[config.mk]
export PLATFORM = asap7
export DESIGN_NAME = hazard_ctrl
export DESIGN_NICKNAME = d
export VERILOG_FILES = /design/src/rtl/hazard_ctrl_pkg.sv /design/src/rtl/hazard_ctrl_perf_cnt.sv /design/src/rtl/hazard_ctrl.sv
export SDC_FILE = /design/constraint.sdc
export NUM_CORES = 1
export LEC_CHECK = 0
export ABC_AREA = 0
export BUFFER_PORTS_ARGS = -buffer_cell BUFx2_ASAP7_75t_R
export CAP_MARGIN = 30
export CORE_UTILIZATION = 45
export CORNER = BC
export CTS_BUF_LIST = BUFx2_ASAP7_75t_R BUFx4_ASAP7_75t_R BUFx8_ASAP7_75t_R
export CTS_CLUSTER_DIAMETER = 25
export CTS_CLUSTER_SIZE = 30
export DETAILED_ROUTE_END_ITERATION = 6
export PLACE_DENSITY = 0.7
export SLEW_MARGIN = 10
export SYNTH_ARGS = -nofsm -noshare
export SYNTH_HDL_FRONTEND = slang
export SYNTH_SLANG_ARGS = --single-unit
[constraint.sdc]
# times in ps, capacitances in fF
create_clock -name clk -period 780 [get_ports clk]
set_input_delay 117 -clock clk [delete_from_list [all_inputs] [get_ports clk]]
set_output_delay 117 -clock clk [all_outputs]
set_load 2 [all_outputs]
[src/rtl/hazard_ctrl_pkg.sv]
// -----------------------------------------------------------------------------
// pipeline_pkg
// Shared pipeline definitions used by the hazard controller and its neighbours:
//   - register index width
//   - hazard FSM state encoding (2-bit, legacy-compatible localparams)
//   - ALU command codes carried in ID/EX (ALU_command_out)
//   - is_load() helper used by the ID/EX side to produce ex_is_load
//   - packed bundle of the five pipeline control strobes
// -----------------------------------------------------------------------------
package pipeline_pkg;

  localparam int REG_IDX_W = 5;

  // Hazard FSM encoding; also exported on state_o for debug.
  localparam logic [1:0] ST_RUN    = 2'd0;
  localparam logic [1:0] ST_LSTALL = 2'd1;
  localparam logic [1:0] ST_FLUSH  = 2'd2;
  localparam logic [1:0] ST_BUSY   = 2'd3;

  typedef enum logic [3:0] {
    ALU_ADD = 4'd0,
    ALU_SUB = 4'd1,
    ALU_AND = 4'd2,
    ALU_OR  = 4'd3,
    ALU_XOR = 4'd4,
    ALU_SLT = 4'd5,
    ALU_SLL = 4'd6,
    ALU_SRL = 4'd7,
    ALU_LW  = 4'd8,
    ALU_LH  = 4'd9,
    ALU_LB  = 4'd10,
    ALU_SW  = 4'd11,
    ALU_BEQ = 4'd12,
    ALU_JAL = 4'd13,
    ALU_MUL = 4'd14,
    ALU_DIV = 4'd15
  } alu_cmd_e;

  // True for commands whose result is only available after the memory stage.
  function automatic logic is_load(input alu_cmd_e cmd);
    return (cmd == ALU_LW) || (cmd == ALU_LH) || (cmd == ALU_LB);
  endfunction

  // Control strobes for PC, IF/ID and ID/EX. no_output fields are active-low.
  typedef struct packed {
    logic pc_en;
    logic if_id_en;
    logic if_id_no_output;
    logic id_ex_en;
    logic id_ex_no_output;
  } hz_ctrl_t;

endpackage

[src/rtl/hazard_ctrl_perf_cnt.sv]
// -----------------------------------------------------------------------------
// hazard_perf_cnt
// Performance counters for the hazard controller.
//   clk, rst        : core clock, asynchronous active-low reset
//   stall_i         : this cycle has pc_en=0
//   flush_i         : this cycle is a taken-branch flush
//   stall_cycles_o  : saturating count of stall cycles
//   flush_count_o   : wrapping count of flushes
// -----------------------------------------------------------------------------
module hazard_perf_cnt #(
  parameter int CNT_W   = 32,
  parameter int FLUSH_W = 16
) (
  input  logic               clk,
  input  logic               rst,
  input  logic               stall_i,
  input  logic               flush_i,
  output logic [CNT_W-1:0]   stall_cycles_o,
  output logic [FLUSH_W-1:0] flush_count_o
);

  logic [CNT_W-1:0]   stall_q, stall_d;
  logic [FLUSH_W-1:0] flush_q, flush_d;

  always_comb begin
    stall_d = stall_q;
    flush_d = flush_q;
    // Stall counter sticks at all-ones instead of rolling back to zero.
    if (stall_i && (stall_q != '1)) stall_d = stall_q + 1'b1;
    // Flush counter wraps naturally at 2^FLUSH_W.
    if (flush_i) flush_d = flush_q + 1'b1;
  end

  always_ff @(posedge clk or negedge rst) begin
    if (!rst) begin
      stall_q <= '0;
      flush_q <= '0;
    end else begin
      stall_q <= stall_d;
      flush_q <= flush_d;
    end
  end

  assign stall_cycles_o = stall_q;
  assign flush_count_o  = flush_q;

endmodule

[src/rtl/hazard_ctrl.sv]
// -----------------------------------------------------------------------------
// hazard_ctrl
// Pipeline hazard controller beside the ID stage. Each cycle it decides
// whether the front end advances, stalls for a load-use dependency, freezes
// while the multi-cycle unit is busy, or squashes IF/ID and ID/EX after a
// taken branch. Priority: flush > busy > load-use > run.
//   clk, rst                 : core clock, asynchronous active-low reset
//   id_r1/id_r2, id_uses_r*  : decode-stage source operands
//   ex_rd, ex_is_load        : destination and load flag held in ID/EX
//   ex_branch_taken          : EX resolved a taken branch/jump this cycle
//   mdu_busy                 : mul/div unit occupied
//   pc_en, *_en, *_no_output : pipeline controls (no_output active-low)
//   state_o                  : FSM state for debug
//   stall_cycles/flush_count : performance counters
// -----------------------------------------------------------------------------
module hazard_ctrl
  import pipeline_pkg::*;
#(
  parameter int CNT_W   = 32,
  parameter int FLUSH_W = 16
) (
  input  logic                 clk,
  input  logic                 rst,
  input  logic [REG_IDX_W-1:0] id_r1,
  input  logic [REG_IDX_W-1:0] id_r2,
  input  logic                 id_uses_r1,
  input  logic                 id_uses_r2,
  input  logic [REG_IDX_W-1:0] ex_rd,
  input  logic                 ex_is_load,
  input  logic                 ex_branch_taken,
  input  logic                 mdu_busy,
  output logic                 pc_en,
  output logic                 if_id_en,
  output logic                 if_id_no_output,
  output logic                 id_ex_en,
  output logic                 id_ex_no_output,
  output logic [1:0]           state_o,
  output logic [CNT_W-1:0]     stall_cycles,
  output logic [FLUSH_W-1:0]   flush_count
);

  logic [1:0] state_q, state_d;
  hz_ctrl_t   ctrl;
  logic       lu_hit;

  // x0 never carries a real dependency; unused operands are ignored.
  assign lu_hit = ex_is_load && (ex_rd != '0) &&
                  ((id_uses_r1 && (id_r1 == ex_rd)) ||
                   (id_uses_r2 && (id_r2 == ex_rd)));

  always_comb begin
    // NOTE: every output of this block gets a default before the priority
    // chain, so no path leaves a value unassigned and no latch is inferred.
    ctrl    = '{pc_en: 1'b1, if_id_en: 1'b1, if_id_no_output: 1'b1,
                id_ex_en: 1'b1, id_ex_no_output: 1'b1};
    state_d = ST_RUN;

    if (ex_branch_taken) begin
      // Squash both younger instructions in one cycle while fetching the target.
      ctrl.if_id_no_output = 1'b0;
      ctrl.id_ex_no_output = 1'b0;
      state_d              = ST_FLUSH;
    end else if (mdu_busy) begin
      ctrl.pc_en    = 1'b0;
      ctrl.if_id_en = 1'b0;
      ctrl.id_ex_en = 1'b0;
      state_d       = ST_BUSY;
    end else if (lu_hit && (state_q != ST_FLUSH)) begin
      // Hold PC and IF/ID, push a bubble into ID/EX. The ID instruction is a
      // bubble right after a flush, so its operands are not trusted then.
      ctrl.pc_en           = 1'b0;
      ctrl.if_id_en        = 1'b0;
      ctrl.id_ex_no_output = 1'b0;
      state_d              = ST_LSTALL;
    end

    // While in reset every stage holds cleared contents.
    if (!rst) ctrl = '0;
  end

  // NOTE: sequential state uses non-blocking assignments so every flop
  // samples its inputs from before the edge.
  always_ff @(posedge clk or negedge rst) begin
    if (!rst) state_q <= ST_RUN;
    else      state_q <= state_d;
  end

  hazard_perf_cnt #(
    .CNT_W  (CNT_W),
    .FLUSH_W(FLUSH_W)
  ) u_perf_cnt (
    .clk           (clk),
    .rst           (rst),
    .stall_i       (!ctrl.pc_en),
    .flush_i       (ex_branch_taken),
    .stall_cycles_o(stall_cycles),
    .flush_count_o (flush_count)
  );

  assign pc_en           = ctrl.pc_en;
  assign if_id_en        = ctrl.if_id_en;
  assign if_id_no_output = ctrl.if_id_no_output;
  assign id_ex_en        = ctrl.id_ex_en;
  assign id_ex_no_output = ctrl.id_ex_no_output;
  assign state_o         = state_q;

endmodule
Word-level counts from Yosys, hierarchy flattened
Cells that the tools add are included.
W data, S select, Z words.
- add/sub/neg operators: 2
- multipliers: 0
- divide/modulo/power cells: 0
- magnitude comparators: 0
- eq/ne operators: 4
- shift-type cells: 0
- mux-type cells: 13
- bitwise operators: 0
- reduce and logical (&&, ||, !) cells: 9
- operators with widths (cell ; number):
    $add A32 B1 Y32 const B ; 1
    $ne A32 B32 Y1 const B ; 1
    $add A16 B1 Y16 const B ; 1
    $eq A5 B5 Y1 ; 2
    $mux W2 ; 5
    $mux W1 ; 7
    $logic_and A1 B1 Y1 ; 6
    $mux W5 ; 1
    $reduce_bool A5 Y1 ; 1
    $ne A2 B2 Y1 const B ; 1
    $logic_not A1 Y1 ; 1
    $logic_or A1 B1 Y1 ; 1
- register bits after elaboration: 50
- latch bits: 0
- bits in writable memories: 0
- bits in read-only memories: 0
- input port bits: 22
- output and inout bits: 55
- word-level logic and storage cells: 31
- memories kept: 0

Longest topological paths before layout
Gate-level depths: netlist of run 1.
- depth in word-level cells: 11
- depth in mapped cells: 8
- depth with buffers taken out: 6

Modules after synthesis
From an unflattened synthesis of run 1, not the netlist that was laid out.
- cell total of the unflattened synthesis: 283
- area, all modules: 41.305 µm²
- modules (own cells, without submodules) (module ; times used ; cells each ; area each (µm²) ; seq. area each (µm²)):
    hazard_perf_cnt ; 1 ; 249 ; 37.062 ; 18.196
    hazard_ctrl ; 1 ; 34 ; 4.243 ; 0.758

Worst setup path before layout of run 1
OpenSTA, ideal clock, no wires.
- kind: input to output
- start point: input port ex_rd[4]
- end point: output port pc_en
- arrival: 232.4 ps
- required time: 663.0 ps
- path slack: 430.6 ps
- stages on the path: 5
- path buffers: 1
- cell sequence: OR5x1 > OA211x2 > AO21x1 > NAND2x1 > BUFx2
- word-level cells in the longest chain between the ends: 9
- elaborated cells between the ends (all ways): 13
- classes of those cells: eq/ne (2); mux (4); reduce/logical (7)
- RTL lines (element ; RTL line ; source):
    start, declared ; hazard_ctrl.sv:28 ; input logic [REG_IDX_W-1:0] ex_rd,
    $eq A5 B5 Y1 (on tied branches) ; hazard_ctrl.sv:48, hazard_ctrl.sv:49 ;
    $logic_and A1 B1 Y1 (on tied branches) ; hazard_ctrl.sv:48, hazard_ctrl.sv:49 ;
    $logic_or A1 B1 Y1 ; hazard_ctrl.sv:48 ; ((id_uses_r1 && (id_r1 == ex_rd)) ||
    $logic_and A1 B1 Y1 * ; hazard_ctrl.sv:47 ; assign lu_hit = ex_is_load && (ex_rd != '0) &&
    $logic_and A1 B1 Y1 * ; hazard_ctrl.sv:68 ; end else if (lu_hit && (state_q != ST_FLUSH)) begin
    $mux W2 * ; hazard_ctrl.sv:68 ;
    $mux W2 * ; hazard_ctrl.sv:63 ; end else if (mdu_busy) begin
    $mux W2 * ; hazard_ctrl.sv:58 ; if (ex_branch_taken) begin
    $mux W5 * ; hazard_ctrl.sv:78 ; if (!rst) ctrl = '0;
    end, declared ; hazard_ctrl.sv:32 ; output logic pc_en,
Every way passes the cells marked *; elsewhere a longest branch is shown, timed or not.

Final worst setup path of run 1
- start point: input port rst
- end point: output port pc_en
- word-level cells in the longest chain between the ends: 1
- RTL lines (element ; RTL line ; source):
    start, declared ; hazard_ctrl.sv:23 ; input logic rst,
    $mux W5 ; hazard_ctrl.sv:78 ;
Every way passes these cells.

==> results by group, run 1 <==
Logic synthesis
  – Sequential fraction of the synthesis area: 0.487
  – Yosys cell types: 27
  – Share of the synthesized area in the top cell type: 0.487
  – Synthesis Warnings: 1
  – Simple logic cell fraction of the synthesized area: 0.198
  – XOR/XNOR share of the synthesized area: 0.167
  – Top cells by area, synth: DFFASRHQNx1 49%, XNOR2x2 14%, INVx1 6.0%
  – Synthesis-stage register bit count: 50
  – Gate count after technology mapping: between 200 and 300
  – Mean post-synth cell area: 0.153 um2
  – Complex-gate fraction of the synthesized area: 0.0694
  – Main combinational cell family by area after synthesis: simple AND/OR/NAND/NOR gates
  – Cell Area, Synth: around 39 um2
  – Largest area contributor in the netlist: DFFASRHQNx1
  – Fraction of the mapped netlist area in adder cells: 0

Setup path
  – R2r setup slk: 423 ps
  – Worst Path Max Fanout: 52
  – Reg-to-Reg Start: u_perf_cnt.stall_cycles_o[1]
  – WP data arrival: ~290 ps
  – CP Capture Type: primary output
  – Crit-path most repeated cell: BUFx2
  – R2R cell count: 6
  – CP cell instances: BUFx2, OAI21x1, AO221x1, NAND2x1, BUFx2
  – Worst Setup Start Kind: primary input
  – Crit Reg-Reg Endpoint: u_perf_cnt.stall_cycles_o[19]
  – CP max-delay cell: BUFx2
  – Buf/Inv on CP: 2
  – Setup Crit Path Kind: in -> out
  – Crit-path leading delay family: buffers and inverters
  – Slowest cell delay on critical path: 69 ps
  – Critical path required time: 663 ps

Floorplan
  – Placeable Area: 84.8 um2
  – IO Pins: 77
  – Die area: about 130 um2
  – Row count: 34
  – Die height: 11.3 um
  – Initial core utilization: 0.459
  – Chip width: 11.3 um

CTS
  – CTS Root Buffer Type: BUFx2
  – Post-CTS setup buffers: 0
  – CTS H-tree lvls: 2
  – Worst-skew pair later-pin latency: 41 ps
  – Post-CTS Resized: 0
  – Post-cts hold buffer count: 0
  – Num CTS Buffers: 5
  – CTS tree: done
  – Clk slew on worst S/H paths: 32 ps
  – Max clock buf depth: 2
  – Clock tree sinks: 50

Drt
  – Via count: about 2500
  – Initial DRC Count: 70
  – Post-DR wirelength/cell: 1.48 um
  – Vias per cell: 5.66
  – DRC Markers: 0
  – First-pass detailed-route iteration total: 2
  – Total wire length: around 670 um
  – WL M2: 245 um
  – Routed wl M3: 301 um
  – DR WL M4: a little over 80 um
  – Routed Antenna Nets: 0

Power and ir drop
  – Sequential Power Share: 0.461
  – Clock share of power: 0.165
  – Logic pwr share: 0.375
  – Int Pwr: 180 uW
  – Leak Pwr: 0.0252 uW
  – Psw: 97.8 uW
  – Sw Share: 0.352
  – Tot Pwr: roughly 280 uW
  – Worst vdd ir: around 1.5 mV
  – Cell Pwr Density: 5720 nW/um2

Cells and area
  – Inserted Diodes: 0
  – Post-route cell area: 48.5 um2
  – Layout Area Growth over Synthesis: 24.8%
  – Fillcell total: 503
  – Final #Nets: approximately 400
  – Final instance count without filler cells: roughly 450
  – Share of layout cells above drive strength 1: 0.395

Global routing
  – All-Layer GR Usage: 0.0676
  – Grt ovf: 0
  – Vias in the first global route: 2542
  – First-pass GRT wire length: 1120 um
  – Largest net degree at the start of global routing: 53

Placement
  – DPL Wire Length: 539 um
  – # port buffers: 76
  – Dpl cell area: 47.9 um2
  – Routability cong.: 0.535
  – DP Cell Count: 440

Timing
  – Final Critical Period: 412 ps
  – Max Fclk: 2430 MHz
  – Fin crit share: 0.528
  – Setup TNS Final: 0 ps
  – Fin. max-slew vios: 0
  – WHS: 40.2 ps
  – RSZ-0062 raised after global routing: false
  – Endpoints failing hold: 0
  – Final setup vio count: 0
  – Relative slew slack: 0.404
  – Actual slew at the worst max-slew pin: ~190 ps
  – Setup Skew: 4.55 ps

Worst hold path
  – Worst hold stages: 1
  – Hold Path Class: reg -> reg
  – Hold Path Origin: u_perf_cnt.stall_cycles_o[31]
  – WHS Endpoint: u_perf_cnt.stall_cycles_o[31]

Job
  – Max-cap viol count: 0

Status
  – Status: finished clean
[synthesized netlist by cell type (all sizes together)]
| master | n |
|---|---|
| INV | 53 |
| DFFASRHQN | 50 |
| XNOR2 | 40 |
| OR3 | 23 |
| AND2 | 15 |
| OR4 | 14 |
| OAI21 | 12 |
| OR5 | 9 |
| BUF | 7 |
| NOR2 | 5 |
| OA21 | 5 |
| OR2 | 5 |
| NAND2 | 3 |
| AND4 | 2 |
| AO21 | 2 |
| AOI21 | 2 |
| NOR3 | 2 |
| AO221 | 1 |
| AO32 | 1 |
| NAND3 | 1 |
| OA211 | 1 |
| TIEHI | 1 |
[cell type report]
cell class	count	area [um2]	share of cell area
timing repair buffer	76	5.54	0.114
sequential	50	19.0	0.391
multi-input combinational	143	16.9	0.348
clock inverter	1	0.0583	0.00120
tie	50	2.19	0.0451
tap	68	1.98	0.0409
inverter	53	2.32	0.0478
clock buffer	7	0.612	0.0126
[cell usage in the layout, fill, tap and decap left out, drive strengths merged, types with 2 or more instances in the layout]
master,n
AND4,2
OR5,9
AND2,15
DFFASRHQN,50
AO21,2
OAI21,12
NAND2,3
XNOR2,40
OR4,14
INV,54
AOI21,2
TIEHI,50
BUF,83
OA21,5
NOR2,5
NOR3,2
OR3,23
OR2,5
[cells by family (layout without fill, tap and decap cells)]
logic type,count (synthesis),in the layout
DFF,50,50
AOI/OAI and AO/OA,24,24
and+or+nand+nor,79,79
xor gates and xnor gates,40,40
other,1,50
buffers and inverters,60,137
[power by group through the flow]
stage	combinational [uW]	sequential (uW)	clock, uW
after floorplan	75.6	128	0
after CTS	105	128	46.8
final	104	128	45.7
after global placement	104	130	0
after detailed placement	105	131	0
after global routing	109	130	48.9
[worst max-delay path by stage]
stage	startpoint	end	slack, ps	cells after the start
2_1_floorplan	ex_rd[4]	pc_en	431	5
3_3_place_gp	rst	u_perf_cnt.stall_cycles_o[19]	346	6
3_5_place_dp	rst	u_perf_cnt.stall_cycles_o[19]	343	6
4_1_cts	rst	pc_en	367	5
5_1_grt	rst	pc_en	353	5
6_report	rst	pc_en	368	5
[registers in the layout, indices dropped and copies added (netlist names)]
name / cells
u_perf_cnt.stall_cycles_o: 32
u_perf_cnt.flush_count_o: 16
state_o: 2
[worst register-to-register path: stages, from the launching register on]
cell and delay, ps:
DFFASRHQNx1 58, OR4x2 44, OR4x2 42, OR5x1 39
NAND3x1 87, NOR3x1 49, XNOR2x2 28
[per-layer routing]
layer / up-vias / share of wire / global-route usage
M1: 1005 / - / -
M2: 1365 / 0.37 / 0.144
M3: 124 / 0.45 / 0.125
M4: 40 / 0.12 / 0.0387
M5: 0 / 0.053 / 0.0278
M6: 0 / 0 / 0
M7: - / 0 / 0
[stage by stage]
| stage | setup slack [ps] | utilization |
|---|---|---|
| 6_report | 368 | 0.573 |
| 5_1_grt | 353 | 0.573 |
| 4_1_cts | 367 | 0.573 |
| 3_5_place_dp | 343 | 0.565 |
| 3_3_place_gp | 346 | 0.565 |
| 2_1_floorplan | 431 | - |
Note: power is estimated with default switching activity, not from simulation.
==> run 2, diff against run 1 <==
--- a/config.mk
+++ b/config.mk
@@ -5,7 +5,7 @@
 export SDC_FILE = /design/constraint.sdc
 export NUM_CORES = 1
 export LEC_CHECK = 0
-export ABC_AREA = 0
+export ABC_AREA = 1
 export BUFFER_PORTS_ARGS = -buffer_cell BUFx2_ASAP7_75t_R
 export CAP_MARGIN = 30
 export CORE_UTILIZATION = 45
@@ -14,7 +14,7 @@
 export CTS_CLUSTER_DIAMETER = 25
 export CTS_CLUSTER_SIZE = 30
 export DETAILED_ROUTE_END_ITERATION = 6
-export PLACE_DENSITY = 0.7
+export PLACE_DENSITY = 0.68
 export SLEW_MARGIN = 10
 export SYNTH_ARGS = -nofsm -noshare
 export SYNTH_HDL_FRONTEND = slang
==> constraint.sdc (replaced) <==
# times in ps, capacitances in fF
create_clock -name clk -period 430 [get_ports clk]
set_input_delay 64.5 -clock clk [delete_from_list [all_inputs] [get_ports clk]]
set_output_delay 64.5 -clock clk [all_outputs]
set_load 2 [all_outputs]
==> run 2 against run 1 <==
  * Combinational power grew 92%
  * Sequential share of layout area shrank 8.8 points
  * Cell count grew 27%
  * Largest power group is now combinational cells
==> results by group, run 2 <==
Floorplan
  – Chip width: 12.8 um (+14%)
  – Row count: 39 (+15%)
  – IO Pins: 77 (unchanged)
  – Initial core utilization: 0.466 (+0.00679)
  – Placeable Area: 114 um2 (+34%)
  – Die area: 165 um2 (+29%)
  – Die height: 12.8 um (+14%)

Timing
  – Endpoints failing hold: 0 (unchanged)
  – Relative slew slack: 0.574 (+0.170)
  – Setup TNS Final: 0 ps (unchanged)
  – Fin crit share: 0.675
  – Fin. max-slew vios: 0 (unchanged)
  – Final setup vio count: 0 (unchanged)
  – Max Fclk: 3440 MHz
  – Final Critical Period: 290 ps
  – Actual slew at the worst max-slew pin: 136 ps (-54.5 ps)
  – Setup Skew: 4.69 ps (+0.138 ps)
  – RSZ-0062 raised after global routing: false

Drt
  – DRC Markers: 0 (unchanged)
  – Post-DR wirelength/cell: 1.70 um (+15%)
  – Vias per cell: 6.01 (+6.3%)
  – Routed Antenna Nets: 0 (unchanged)
  – Initial DRC Count: 61 (-13%)
  – Via count: 3427 (+35%)
  – First-pass detailed-route iteration total: 3 (+1)
  – Total wire length: 969 um (+46%)

Worst hold path
  – Hold Path Class: in -> reg

Logic synthesis
  – Largest area contributor in the netlist: DFFASRHQNx1
  – Share of the synthesized area in the top cell type: 0.358 (-0.129)
  – Top FF cell, synth: DFFASRHQNx1
  – Mean post-synth cell area: 0.145 um2 (-5.5%)
  – Top cells by count, synth: 61 x OAI21x1, 50 x DFFASRHQNx1, 50 x INVx1
  – Most frequent cell after synthesis: OAI21x1
  – FFs w/ async S/R, synth: 1.00 (unchanged)
  – Sequential fraction of the synthesis area: 0.358 (-0.129)
  – Synthesis Warnings: 1 (unchanged)
  – Synthesis-stage register bit count: 50 (unchanged)
  – Gate count after technology mapping: 366 (+44%)
  – Yosys cell types: 30 (+11%)
  – Top cells by area, synth: DFFASRHQNx1 36%, XOR2x2 14%, OAI21x1 13%
  – Cell Area, Synth: 52.9 um2 (+36%)

Placement
  – Routability cong.: 0.521 (-2.6%)
  – # port buffers: 76 (unchanged)
  – DPL Wire Length: 775 um (+44%)
  – Dpl cell area: 61.8 um2 (+29%)

Power and ir drop
  – Cell Pwr Density: 7900 nW/um2 (+38%)
  – Tot Pwr: 494 uW (+78%)
  – Leak Pwr: 0.0330 uW (+31%)
  – Worst vdd ir: 2.99 mV (+96%)

CTS
  – CTS Root Buffer Type: BUFx4
  – Max clock buf depth: 2 (unchanged)
  – Post-CTS Resized: 0 (unchanged)
  – Post-CTS setup buffers: 0 (unchanged)
  – Post-cts hold buffer count: 0 (unchanged)
  – Clk slew on worst S/H paths: 21 ps (-11 ps)
  – Num CTS Buffers: 5 (unchanged)
  – CTS H-tree lvls: 2 (unchanged)
  – Clock tree sinks: 50 (unchanged)
  – CTS tree: done
  – Worst-skew pair later-pin latency: 45 ps (+4 ps)

Setup path
  – Setup Crit Path Kind: reg -> reg
  – Worst Path Max Fanout: 20 (-62%)
  – Critical path required time: 469 ps (-194 ps)
  – WP data arrival: 329 ps (+34 ps)
  – CP Capture Type: flip-flop
  – Worst Setup Start Kind: flip-flop

Global routing
  – Largest net degree at the start of global routing: 51 (-3.8%)
  – Vias in the first global route: 3420 (+35%)
  – All-Layer GR Usage: 0.0730 (+0.00546)
  – First-pass GRT wire length: 1590 um (+41%)
  – Grt ovf: 0 (unchanged)

Job
  – Max-cap viol count: 0 (unchanged)

Status
  – Status: finished clean

Cells and area
  – Layout Area Growth over Synthesis: 18.3%
  – Most frequent cells in the layout: 77 x BUFx2, 61 x OAI21x1, 50 x INVx1, 50 x DFFASRHQNx1, 50 x TIEHIx1
  – Post-route cell area: 62.6 um2 (+29%)
  – Footprint of the multi-input gates: 29.9 um2 (+77%)
  – Fillcell total: 628 (+25%)
  – Most common cell after layout, fill and taps aside: BUFx2
  – Share of layout cells above drive strength 1: 0.348 (-0.0472)
  – Register Area: 19.0 um2 (unchanged)
  – Final #Nets: 513 (+28%)
  – Inserted Diodes: 0 (unchanged)
  – Max FFs per register: 32 (unchanged)
run 2: logic make-up after synthesis:
kind of cell,synth area share
and+or+nand+nor,0.241
AOI/OAI and AO/OA,0.162
buffers and inverters,0.0771
xor gates and xnor gates,0.161
DFF,0.358
other,0.000826
run 2: area by class of cell:
type                       instances  area share
inverter                          59      0.0433
multi-input combinational        246       0.477
clock buffer                       7      0.0121
tie                               50      0.0349
timing repair buffer              79      0.0927
sequential                        50       0.303
clock inverter                     1    0.000932
tap                               78      0.0363
run 2: per-stage QoR:
stage               setup WS (ps)  hold slack [ps]  instances  utilization
floorplan                     176             40.8        415            -
global placement              136             42.5        562        0.543
detailed placement            130             43.7        562        0.543
CTS                           138             35.8        570        0.551
global route                  127             35.6        570        0.551
finish                        140             37.2        570        0.551
run 2: routing by layer:
layer | global-route usage | wire, um | up-vias
M2 | 0.151 | 342 | 1872
M1 | - | - | 1342
M5 | 0.0215 | 46 | 6
M4 | 0.0256 | 81 | 50
M6 | 0 | 0 | 4
M3 | 0.157 | 499 | 153
M7 | 0 | 0 | -
run 2: final timing paths:
kind	startpoint	to	depth (start not counted)	slack [ps]
min in group asynchronous	rst	u_perf_cnt.stall_cycles_o[13]	2	46
max in group asynchronous	rst	u_perf_cnt.flush_count_o[11]	2	349
worst min register to register	u_perf_cnt.flush_count_o[8]	u_perf_cnt.flush_count_o[8]	1	44
worst max-delay path	u_perf_cnt.stall_cycles_o[0]	u_perf_cnt.stall_cycles_o[30]	8	140
worst min-delay path	mdu_busy	state_o[1]	2	37
worst max register to register	u_perf_cnt.stall_cycles_o[0]	u_perf_cnt.stall_cycles_o[30]	8	140
run 2: worst max-delay path, stage by stage, from the launching register on:
cell and delay, ps:
DFFASRHQNx1 60, NOR2x2 23, NAND3x2 25, NOR3x2 26
NAND3x2 20, NOR3x1 40, BUFx3 47, NOR2x1 25
AOI21x1 12
run 2: report_power, final:
part / switching, uW / leakage (uW) / internal (uW)
Clock: 56.4 / 0.000609 / 42.3
Sequential: 30.5 / 0.00539 / 165
Combinational: 105 / 0.0270 / 95.0
==> run 3, diff against run 2 <==
==> constraint.sdc (replaced) <==
# times in ps, capacitances in fF
create_clock -name clk -period 270 [get_ports clk]
set_input_delay 40.5 -clock clk [delete_from_list [all_inputs] [get_ports clk]]
set_output_delay 40.5 -clock clk [all_outputs]
set_load 2 [all_outputs]
==> run 3 against run 2 <==
  * Register-to-register slack lost 120 ps
  * First-iteration DRC count shrank 46%
  * Non-clock buffer count grew 6
  * Largest cell class unchanged
  * Critical endpoint is now u_perf_cnt.stall_cycles_o[17]
==> results by group, run 3 (same netlist as run 2, synthesis figures left out) <==
Status
  – Status: finished clean

Timing
  – RSZ-0062 raised after global routing: false
  – Max Fclk: 4020 MHz (+17%)
  – Final setup vio count: 0 (unchanged)
  – Setup TNS Final: 0 ps (unchanged)
  – Setup Skew: 2.77 ps (-1.92 ps)
  – Relative slew slack: 0.468 (-0.106)
  – Fin crit share: 0.922 (+0.247)
  – Fin. max-slew vios: 0 (unchanged)
  – Final Worst Setup Slack: 21.2 ps (-119 ps)
  – Endpoints failing hold: 0 (unchanged)
  – Final Critical Period: 249 ps (-41.4 ps)
  – Actual slew at the worst max-slew pin: 170 ps (+33.9 ps)

CTS
  – Post-cts hold buffer count: 0 (unchanged)
  – CTS H-tree lvls: 2 (unchanged)
  – Num CTS Buffers: 5 (unchanged)
  – Clk slew on worst S/H paths: 21 ps (about the same)
  – CTS Root Buffer Type: BUFx4
  – Post-CTS setup buffers: 0 (unchanged)
  – Worst-skew pair later-pin latency: 44 ps (-2 ps)
  – Clock tree sinks: 50 (unchanged)
  – Max clock buf depth: 2 (unchanged)
  – Post-CTS Resized: 0 (unchanged)
  – CTS tree: done

Cells and area
  – Register Area: 19.0 um2 (unchanged)
  – Layout Area Growth over Synthesis: 19.4%
  – Fillcell total: 629 (+0.16%)
  – Most frequent cells in the layout: 77 x BUFx2, 61 x OAI21x1, 50 x INVx1, 50 x DFFASRHQNx1, 50 x TIEHIx1
  – Max FFs per register: 32 (unchanged)
  – Inserted Diodes: 0 (unchanged)
  – Footprint of the multi-input gates: 29.9 um2 (unchanged)
  – Final #Nets: 519 (+1.2%)
  – Most common cell after layout, fill and taps aside: BUFx2
  – Share of layout cells above drive strength 1: 0.355 (+0.00786)

Global routing
  – Vias in the first global route: 3498 (+2.3%)
  – Largest net degree at the start of global routing: 51 (unchanged)
  – All-Layer GR Usage: 0.0723 (-0.000699)
  – First-pass GRT wire length: 1560 um (-1.8%)
  – Grt ovf: 0 (unchanged)

Setup path
  – WP data arrival: 280 ps (-50 ps)
  – CP cell instances: NOR2x1, NAND3x2, NOR2x2, NAND3x2, NOR2x2, NAND3x2, NAND2x2, BUFx6f, OAI21x1
  – Critical path required time: 301 ps (-168 ps)
  – Crit-path leading delay family: simple AND/OR/NAND/NOR gates
  – Crit path to: u_perf_cnt.stall_cycles_o[17]
  – Reg-to-Reg Start: u_perf_cnt.stall_cycles_o[2]
  – Critical path depth in cells: 9 (+1)
  – Crit-path most repeated cell: NAND3x2
  – Worst Path Max Fanout: 24 (+20%)
  – Worst setup path startpoint: u_perf_cnt.stall_cycles_o[2]
  – Worst Setup Start Kind: flip-flop
  – Crit Reg-Reg Endpoint: u_perf_cnt.stall_cycles_o[17]
  – Slowest cell delay on critical path: 51 ps (-9 ps)
  – CP max-delay cell: DFFASRHQNx1
  – Buf/Inv on CP: 1 (unchanged)
  – R2r setup slk: 21 ps (-119 ps)
  – CP Capture Type: flip-flop
  – R2R cell count: 9 (+1)
  – Setup Crit Path Kind: reg -> reg

Drt
  – Post-DR wirelength/cell: 1.65 um (-2.8%)
  – DRC Markers: 0 (unchanged)
  – Initial DRC Count: 33 (-46%)
  – Vias per cell: 6.04 (+0.40%)
  – Total wire length: 952 um (-1.8%)
  – DR WL M4: 86 um (+6.2%)
  – Via count: 3477 (+1.5%)
  – First-pass detailed-route iteration total: 3 (unchanged)
  – Routed wl M3: 473 um (-5.2%)
  – Routed Antenna Nets: 0 (unchanged)
  – WL M2: 343 um (+0.29%)

Floorplan
  – Die height: 12.8 um (unchanged)
  – Chip width: 12.8 um (unchanged)
  – Initial core utilization: 0.466 (unchanged)
  – Die area: 165 um2 (unchanged)
  – Placeable Area: 114 um2 (unchanged)
  – IO Pins: 77 (unchanged)
  – Row count: 39 (unchanged)

Power and ir drop
  – Leak Pwr: 0.0335 uW (+1.5%)
  – Worst vdd ir: 4.83 mV (+62%)
  – Cell Pwr Density: 12500 nW/um2 (+59%)

Placement
  – # port buffers: 76 (unchanged)
  – DPL Wire Length: 757 um (-2.4%)
  – Routability cong.: 0.525 (+0.65%)
  – Dpl ws: 23.2 ps (-107 ps)

Job
  – Max-cap viol count: 0 (unchanged)

Worst hold path
  – Hold Path Class: in -> reg
==> run 3: worst min path at each step <==
stage                     cells past startpoint                          end  slack, ps                   startpoint
after CTS                                     2                   state_o[1]         11                     mdu_busy
after floorplan                               0                   state_o[0]         24                          rst
final                                         2                   state_o[1]         12                     mdu_busy
after global routing                          2                   state_o[1]         10                     mdu_busy
after detailed placement                      1  u_perf_cnt.flush_count_o[8]         43  u_perf_cnt.flush_count_o[8]
after global placement                        1  u_perf_cnt.flush_count_o[8]         43  u_perf_cnt.flush_count_o[8]
==> run 3: cell type report <==
| cell class | count | share of cell area |
|---|---|---|
| Tie cell | 50 | 0.0346 |
| Tap cell | 78 | 0.0360 |
| Multi-Input combinational cell | 246 | 0.473 |
| Sequential cell | 50 | 0.300 |
| Inverter | 59 | 0.0429 |
| Clock buffer | 7 | 0.0120 |
| Clock inverter | 1 | 0.000923 |
| Timing Repair Buffer | 85 | 0.101 |
==> run 3: worst reg2reg max path, delay by kind of cell (launching register included) <==
kind | cells | stage delay (ps)
compound gates | 1 | 23
buf+inv | 1 | 27
simple gates | 7 | 136
flops | 1 | 51
==> run 3: report_power, final <==
| group | internal (uW) | switching, uW |
|---|---|---|
| logic | 155 | 168 |
| registers | 264 | 46.6 |
| clock network | 67.3 | 91.5 |
| total | 486 | 306 |
==> run 3: metal layers <==
layer,up-vias,share of wire,GRT usage
M7,-,0,0
M1,1354,-,-
M2,1913,0.36,0.151
M4,49,0.090,0.0292
M5,2,0.051,0.0247
M6,2,0,0
M3,157,0.50,0.149
==> run 3: per-stage QoR <==
step / area (um2) / cells / power, uW / hold slack [ps] / utilization
after global routing: 63.2 / 576 / 822 / 10.0 / 0.556
after CTS: 63.2 / 576 / 800 / 11.1 / 0.556
final: 63.2 / 576 / 792 / 11.8 / 0.556
after global placement: 62.4 / 568 / 641 / 42.9 / 0.548
after floorplan: 55.1 / 415 / 558 / 23.6 / -
after detailed placement: 62.4 / 568 / 643 / 43.1 / 0.548
